==> config.mk <==
export PLATFORM = ihp-sg13g2
export DESIGN_NAME = qmult_rr_sched
export DESIGN_NICKNAME = d
export VERILOG_FILES = /design/src/rtl/qmult_rr_sched.sv
export SDC_FILE = /design/constraint.sdc
export NUM_CORES = 1
export LEC_CHECK = 0
export BUFFER_PORTS_ARGS = -buffer_cell sg13g2_buf_2
export CORE_UTILIZATION = 50
export CTS_BUF_LIST = sg13g2_buf_2 sg13g2_buf_4 sg13g2_buf_8
export DETAILED_ROUTE_END_ITERATION = 7
export PLACE_DENSITY = 0.82
export SYNTH_ARGS = -nofsm -noshare
export SYNTH_HDL_FRONTEND = slang
export SYNTH_SLANG_ARGS = --single-unit
==> constraint.sdc <==
create_clock -name clk -period 1.8 [get_ports clk]
set_clock_uncertainty 0.2 [all_clocks]
set_input_delay 0.09 -clock clk [delete_from_list [all_inputs] [get_ports clk]]
set_output_delay 0.09 -clock clk [all_outputs]
set_load 0.005 [all_outputs]
==> src/rtl/qmult_rr_sched.sv <==
`default_nettype none
// +----------------------------------------------------------------------------+
// | qmult_rr_sched: round-robin arbiter in front of one shared Q-format        |
// | multiplier; returns tagged, optionally saturated products.  Rev 1.0        |
// +----------------------------------------------------------------------------+
module qmult_rr_sched #(
  parameter int N       = 16,
  parameter int Q       = 12,
  parameter int NREQ    = 4,
  parameter int MUL_LAT = 1,
  parameter bit SAT     = 1'b1
) (
  input  logic                      clk,
  input  logic                      rst_n,
  input  logic [NREQ-1:0]           req_valid,
  output logic [NREQ-1:0]           req_ready,
  input  logic [NREQ*N-1:0]         req_a,
  input  logic [NREQ*N-1:0]         req_b,
  output logic [N-1:0]              mul_a,
  output logic [N-1:0]              mul_b,
  input  logic [N-1:0]              mul_q,
  input  logic                      mul_ovf,
  output logic                      rsp_valid,
  input  logic                      rsp_ready,
  output logic [$clog2(NREQ)-1:0]   rsp_id,
  output logic [N-1:0]              rsp_q,
  output logic                      rsp_ovf,
  output logic                      busy
);

  localparam int IDW = $clog2(NREQ);
  localparam int LCW = (MUL_LAT > 1) ? $clog2(MUL_LAT) : 1;
  localparam logic [LCW-1:0] LAT_LAST = LCW'(MUL_LAT - 1);
  localparam logic [IDW-1:0] LAST_ID  = IDW'(NREQ - 1);

  if (NREQ < 2 || MUL_LAT < 1 || Q >= N) begin : g_bad_params
    $error("qmult_rr_sched: illegal parameter combination");
  end

  typedef enum logic [1:0] {
    S_IDLE = 2'd0,
    S_MUL  = 2'd1,
    S_RESP = 2'd2
  } state_e;

  state_e           state_q, state_d;
  logic [IDW-1:0]   rr_ptr_q, rr_ptr_d;
  logic [LCW-1:0]   lat_cnt_q, lat_cnt_d;
  logic [N-1:0]     mul_a_q, mul_a_d;
  logic [N-1:0]     mul_b_q, mul_b_d;
  logic             rsp_valid_q, rsp_valid_d;
  logic [IDW-1:0]   rsp_id_q, rsp_id_d;
  logic [N-1:0]     rsp_q_q, rsp_q_d;
  logic             rsp_ovf_q, rsp_ovf_d;

  logic             grant_vld;
  logic [IDW-1:0]   grant_idx;
  logic             prod_neg;
  logic [N-1:0]     sat_val;

  // Scan from the highest offset down so the lane closest to rr_ptr wins.
  always_comb begin
    grant_vld = 1'b0;
    grant_idx = '0;
    for (int k = NREQ - 1; k >= 0; k--) begin
      if (req_valid[(int'(rr_ptr_q) + k) % NREQ]) begin
        grant_vld = 1'b1;
        grant_idx = IDW'((int'(rr_ptr_q) + k) % NREQ);
      end
    end
  end

  always_comb begin
    req_ready = '0;
    if (state_q == S_IDLE && grant_vld) begin
      req_ready[grant_idx] = 1'b1;
    end
  end

  assign prod_neg = mul_a_q[N-1] ^ mul_b_q[N-1];
  assign sat_val  = prod_neg ? {1'b1, {(N-1){1'b0}}} : {1'b0, {(N-1){1'b1}}};

  always_comb begin
    state_d     = state_q;
    rr_ptr_d    = rr_ptr_q;
    lat_cnt_d   = lat_cnt_q;
    mul_a_d     = mul_a_q;
    mul_b_d     = mul_b_q;
    rsp_valid_d = rsp_valid_q;
    rsp_id_d    = rsp_id_q;
    rsp_q_d     = rsp_q_q;
    rsp_ovf_d   = rsp_ovf_q;
    unique case (state_q)
      // In IDLE the granted lane is always ready, so grant_vld is the handshake.
      S_IDLE: begin
        if (grant_vld) begin
          mul_a_d   = req_a[int'(grant_idx)*N +: N];
          mul_b_d   = req_b[int'(grant_idx)*N +: N];
          rsp_id_d  = grant_idx;
          lat_cnt_d = '0;
          state_d   = S_MUL;
        end
      end
      S_MUL: begin
        lat_cnt_d = lat_cnt_q + 1'b1;
        if (lat_cnt_q == LAT_LAST) begin
          rsp_q_d     = (SAT && mul_ovf) ? sat_val : mul_q;
          rsp_ovf_d   = mul_ovf;
          rsp_valid_d = 1'b1;
          state_d     = S_RESP;
        end
      end
      S_RESP: begin
        if (rsp_ready) begin
          rsp_valid_d = 1'b0;
          rr_ptr_d    = (rsp_id_q == LAST_ID) ? '0 : rsp_id_q + 1'b1;
          state_d     = S_IDLE;
        end
      end
      default: begin
        state_d = S_IDLE;
      end
    endcase
  end

  always_ff @(posedge clk or negedge rst_n) begin
    if (!rst_n) begin
      state_q     <= S_IDLE;
      rr_ptr_q    <= '0;
      lat_cnt_q   <= '0;
      mul_a_q     <= '0;
      mul_b_q     <= '0;
      rsp_valid_q <= 1'b0;
      rsp_id_q    <= '0;
      rsp_q_q     <= '0;
      rsp_ovf_q   <= 1'b0;
    end else begin
      state_q     <= state_d;
      rr_ptr_q    <= rr_ptr_d;
      lat_cnt_q   <= lat_cnt_d;
      mul_a_q     <= mul_a_d;
      mul_b_q     <= mul_b_d;
      rsp_valid_q <= rsp_valid_d;
      rsp_id_q    <= rsp_id_d;
      rsp_q_q     <= rsp_q_d;
      rsp_ovf_q   <= rsp_ovf_d;
    end
  end

  assign mul_a     = mul_a_q;
  assign mul_b     = mul_b_q;
  assign rsp_valid = rsp_valid_q;
  assign rsp_id    = rsp_id_q;
  assign rsp_q     = rsp_q_q;
  assign rsp_ovf   = rsp_ovf_q;
  assign busy      = (state_q != S_IDLE);

endmodule
`default_nettype wire

* Word level (Yosys, flattened, before mapping)
Index checks and enable logic that the tools add are counted.
** Word-level totals
- Word-level logic and storage cells :: 82
- Register bits :: 57
- Output and inout port bits :: 57
- Input port bits :: 152
** Cells by class
- Add/subtract/negate cells :: 5
- Eq/ne operators :: 6
- Multiplexer cells :: 34
- Bitwise gates (word level) :: 5
- Reductions and logical operators :: 15
- Magnitude comparators :: 6
- Shifts and indexed selects :: 2
** Operator list (number)
- 64-bit by 7-bit indexed part select with 16-bit output :: 2
- 16-bit two-way mux :: 2
- 2-bit two-way mux :: 8
- 1-bit two-way mux :: 15
- 3-bit by 4-bit < comparator with 1-bit output (second input constant) :: 3
- 1-bit binary-select mux with 2-bit select :: 4
- 2-bit AND reduction :: 4
- 2-bit by 3-bit < comparator with 1-bit output (second input constant) :: 2
- 2-bit != test (second input constant) :: 3
- 2-bit one-hot mux with 3 select lines :: 1
- 3-bit AND reduction :: 2
- 2-bit nonzero test :: 3
- 2-bit OR reduction :: 3
- 2-bit by 1-bit adder with 2-bit output (second input constant) :: 2
- 2-bit adder (second input constant) :: 2
- 2-bit equality test (second input constant) :: 2
- 4-bit two-way mux :: 1
- 1-bit one-hot mux with 2 select lines :: 2
- 1-bit bitwise AND (first input constant) :: 3
- 1-bit demux with 2-bit select :: 1
- 2-bit by 1-bit equality test with 1-bit output (second input constant) :: 1
- 2-bit by 1-bit greater-or-equal comparator with 1-bit output (second input constant) :: 1
- 1-bit logical AND :: 2
- 2-bit logical NOT :: 1
- 3 further kinds :: 3

* Logic depth before layout (Yosys ltp)
- Word-level depth :: 15
- Gate-level depth with buffers :: 8
- Depth with buffers taken out :: 5

* Least setup slack after synthesis
Ideal clock, no wire load.
- Path kind :: register -> register
- From :: register rr_ptr_q[1]
- To :: register mul_a_q[0] (netlist: mul_a[0])
- Period minus slack after synthesis :: 1.289 ns
- Slack :: 0.511 ns
- Buffers on the path :: 3
- Setup time :: 0.116 ns
- Required time :: 1.484 ns
- Stages on the path, launching flop included :: 9
- Arrival :: 0.974 ns
- Cell sequence :: dfrbpq_1 -> buf_8 -> nand2_1 -> a221oi_1 -> buf_4 -> buf_8 -> o21ai_1 -> a221oi_1 -> or3_1
** On the way
- Word-level cells in the longest chain between the ends :: 9
- Elaborated cells between the ends (all ways) :: 24
- Classes of those cells :: 3 x add/sub; 1 x shift; 19 x mux; 1 x reduce/logical
** Ends and longest elaborated chain
- start, declared :: line 47 : logic [IDW-1:0] rr_ptr_q, rr_ptr_d;
- start signal, assigned :: line 139 : rr_ptr_q <= rr_ptr_d;
- 2-bit adder :: line 66, 68
- 1-bit binary-select mux with 2-bit select :: line 66 : if (req_valid[(int'(rr_ptr_q) + k) % NREQ]) begin
- 1-bit two-way mux (not written as such) (2 in series) :: line 66
- 2-bit two-way mux / 1-bit two-way mux (equally long branches) (4 in series) :: line 66
- 64-bit by 7-bit indexed part select with 16-bit output / 2-bit AND reduction (equally long branches)
- end signal, assigned :: line 141 : mul_a_q <= mul_a_d;
- end, declared :: line 49 : logic [N-1:0] mul_a_q, mul_a_d;
Several ways; a longest one is shown, not always the timed one. The select of a mux whose other input is x is not followed.
A chain may end at the register's enable or synchronous reset.

* Worst setup path in the final report
- From :: register rr_ptr_q[1]
- To :: register mul_a_q[9] (netlist: mul_a[9])
The elaborated chain is that of the path after synthesis.

==> impl_metrics.toml <==
[floorplanning]
die_x_um = 153
initial_core_util_pct = 52.20
ios = 209
dieArea_sq_mm = 0.02341
tap_cells = 0
rows = 30
die_h_um = 153
fp.coreArea_sq_mm = 0.01334

[timing]
slew_headroom_pct = 88.62
hold_viol = 0
finalSetupViolCount = 5
drv_fanout = 1
tns_ns = -0.1045
worst-slew-pin-transition_ns = 0.2853
maxSlewViolCount = 0
layout_worst_path_cycle_share_pct = 101.4
fin_ws_ns = -0.02521
max_clock_freq_mhz = 547.9
fin_crit_ns = 1.825

[synth]
synthFlopType = "dfrbpq_1"
synth_nets = 593
yosysMostFrequentCell = "nand3_1"
yosys_warnings = 1
ys_seq_area_share_pct = 40.11
synth_cells = 441
synth_common_cells = "60 x nand3_1, 57 x dfrbpq_1, 49 x o21ai_1, 34 x a221oi_1, 28 x inv_1"
yosysUniqueCellTypes = 35
syn-cell-area_sq_mm = 0.006962
ys_ff_latch = 57
synth_top_cell_by_area = "dfrbpq_1"
synth_top_area_share_pct = 40.11
synthTopCellsByArea = "dfrbpq_1 40%, nand3_1 7.8%, a221oi_1 7.1%"
avgSynthCellArea_sq_um = 15.79

[routing]
vias = 6362
wl_per_cell_um = 38.98
wl_metal2_um = 14840
drtAntennaViolNets = 0
routed_wirelength_um = 33750
drc = 0
first_iter_violations = 865
via_per_inst = 7.346
drtPass1Iterations = 5
dr_wl_metal4_um = 7885
metal3_length_um = 10830

[worst_setup_path]
critical_path_class = "flip-flop to flip-flop"
crit_start = "rr_ptr_q[1]"
cp-end-kind = "flip-flop"
worst_r2r_path_depth = 8
r2r_start = "rr_ptr_q[1]"
crit_arrival_ns = 1.81
r2r_slack_ns = -0.03
crit_path_end = "mul_a[9]"
cp-start-kind = "flip-flop"
required_ns = 1.79
worstPathMaxFanout = 8
r2r-end = "mul_a[9]"

[run]
drv_cap = 0

[clock_network]
clock_path_buffers = 2
cts_max_level = 4
cts_tree = "built"
cts_root_buf = "buf_4"
cts_made_buffers = 17
clkSinkCount = 57
insertion_delay_ns = 0.33
path_clk_slew_ns = 0.03

[final_layout]
nNetsFinal = 1013
layout-drive-gt1-share_pct = 30.72
antenna_cells = 0
n_fill_cell = 327
area_delta_synth_final_pct = 69.43

[pwr]
p_leak_nw = 252.8
p_per_area_mw_per_mm2 = 623.7
fin_total_pwr_mw = 7.356
vdd_drop_max_mv = 14.92

[placed_design]
io_buffers = 208
hpwlAfterDp_um = 17130
gp_congestion = 0.6059

[worst_hold_path]
hold_path_class = "primary input to flip-flop"

[outcome]
status = "complete, but fails checks"
violations = "fanout limit, setup timing"

[global_routing]
antenna_found_initial = 0
gr-total-overflow = 0
grt_max_degree = 17
grt_use_total_pct = 16.85
grt_pass1_wl_um = 43020
first_global_vias = 5517
[layout by cell type (no fill, tap or decap), types with 3 or more instances in the layout]
cell type      netlist  final
nor2b_1              3      3
nand2_1             21     21
mux2_1               3      3
a22oi_1             24     24
a21oi_2             10     10
and2_1              15     15
buf_8               12     18
dlygate4sd3_1        0    157
nand2b_1             4      4
nor2_1              11     11
dfrbpq_1            57     56
nand3_1             60     60
a21o_1              23     23
or3_1               10     10
buf_1               11     65
buf_2                8    224
inv_1               28     35
a221oi_1            34     34
nand3b_1            15     15
o21ai_1             49     49
a21oi_1              7      7
[critical path, cell delays in order, from the launching register on]
cell      delay (ns)
dfrbpq_2        0.27
buf_1           0.14
nor2_1          0.07
a221oi_1        0.21
buf_2           0.21
buf_2           0.18
nand3_1         0.13
a21o_1          0.14
a22oi_1         0.13
[routing by layer]
| metal | vias up | part of all wire (%) | global-route usage [%] |
|---|---|---|---|
| Metal5 | - | 0.60 | 0 |
| Metal4 | 46 | 23 | 6.977 |
| Metal3 | 869 | 32 | 18.71 |
| Metal2 | 2953 | 44 | 46.09 |
| Metal1 | 2494 | - | - |
[metrics by stage]
stage	area, sq um	worst slack, ns	instances	util [%]	hold WS [ns]
after detailed placement	8684	0.05027	673	65.12	0.05562
after global placement	8684	0.1312	673	65.12	0.05623
after floorplan	6962	0.5105	441	-	-0.02896
after global routing	11800	-0.06547	866	88.45	0.06009
after CTS	11400	0.01202	837	85.48	-0.1476
final	11800	-0.02521	866	88.45	0.05363
[worst min-delay path by stage]
stage / startpoint / to / slack (ns) / cells after the start
after detailed placement: rsp_ready / state_q[1] / 0.06 / 2
after CTS: req_b[8] / mul_b[8] / -0.15 / 4
after global placement: rsp_ready / state_q[1] / 0.06 / 2
final: req_valid[2] / mul_b[5] / 0.05 / 5
after floorplan: rsp_ready / state_q[1] / -0.03 / 1
after global routing: req_valid[2] / mul_b[5] / 0.06 / 5
[cells by family after synthesis]
family,Yosys count,share of synthesized area [%]
buf+inv,78,13.29
compound gates,147,24.41
xor+xnor,2,0.4170
simple gates,154,20.98
flops,57,40.11
mux,3,0.7820
[registers in the layout, summed over array words and instances, names as in the netlist]
register	flops
mul_a	16
mul_b	16
rsp_q	16
rr_ptr_q	2
rsp_id	2
state_q	2
lat_cnt_q	1
rsp_ovf	1
rsp_valid	1
[repair_timing]
action                                  in CTS  in global routing
endpoints found under the hold margin       67                 18
setup buffers                                0                 12
hold buffers                               140                 18
gates resized for setup                      0                 10
endpoints found under the setup margin       0                 26
[area by class of cell]
class                      instances  area [sq um]  area share, %
clock inverter                     7         38.10         0.3230
multi-input combinational        306          3260          27.64
inverter                          30         181.4          1.538
timing repair buffer             449          5129          43.49
clock buffer                      17         391.9          3.323
sequential                        57          2794          23.69
[power breakdown]
group / internal (mW) / switching (mW) / total, mW
Clock: 0.681 / 0.464 / 1.14
Combinational: 1.44 / 1.85 / 3.29
Sequential: 2.60 / 0.327 / 2.93
Total: 4.72 / 2.64 / 7.36
No activity file was read; power rests on OpenSTA's default activity.
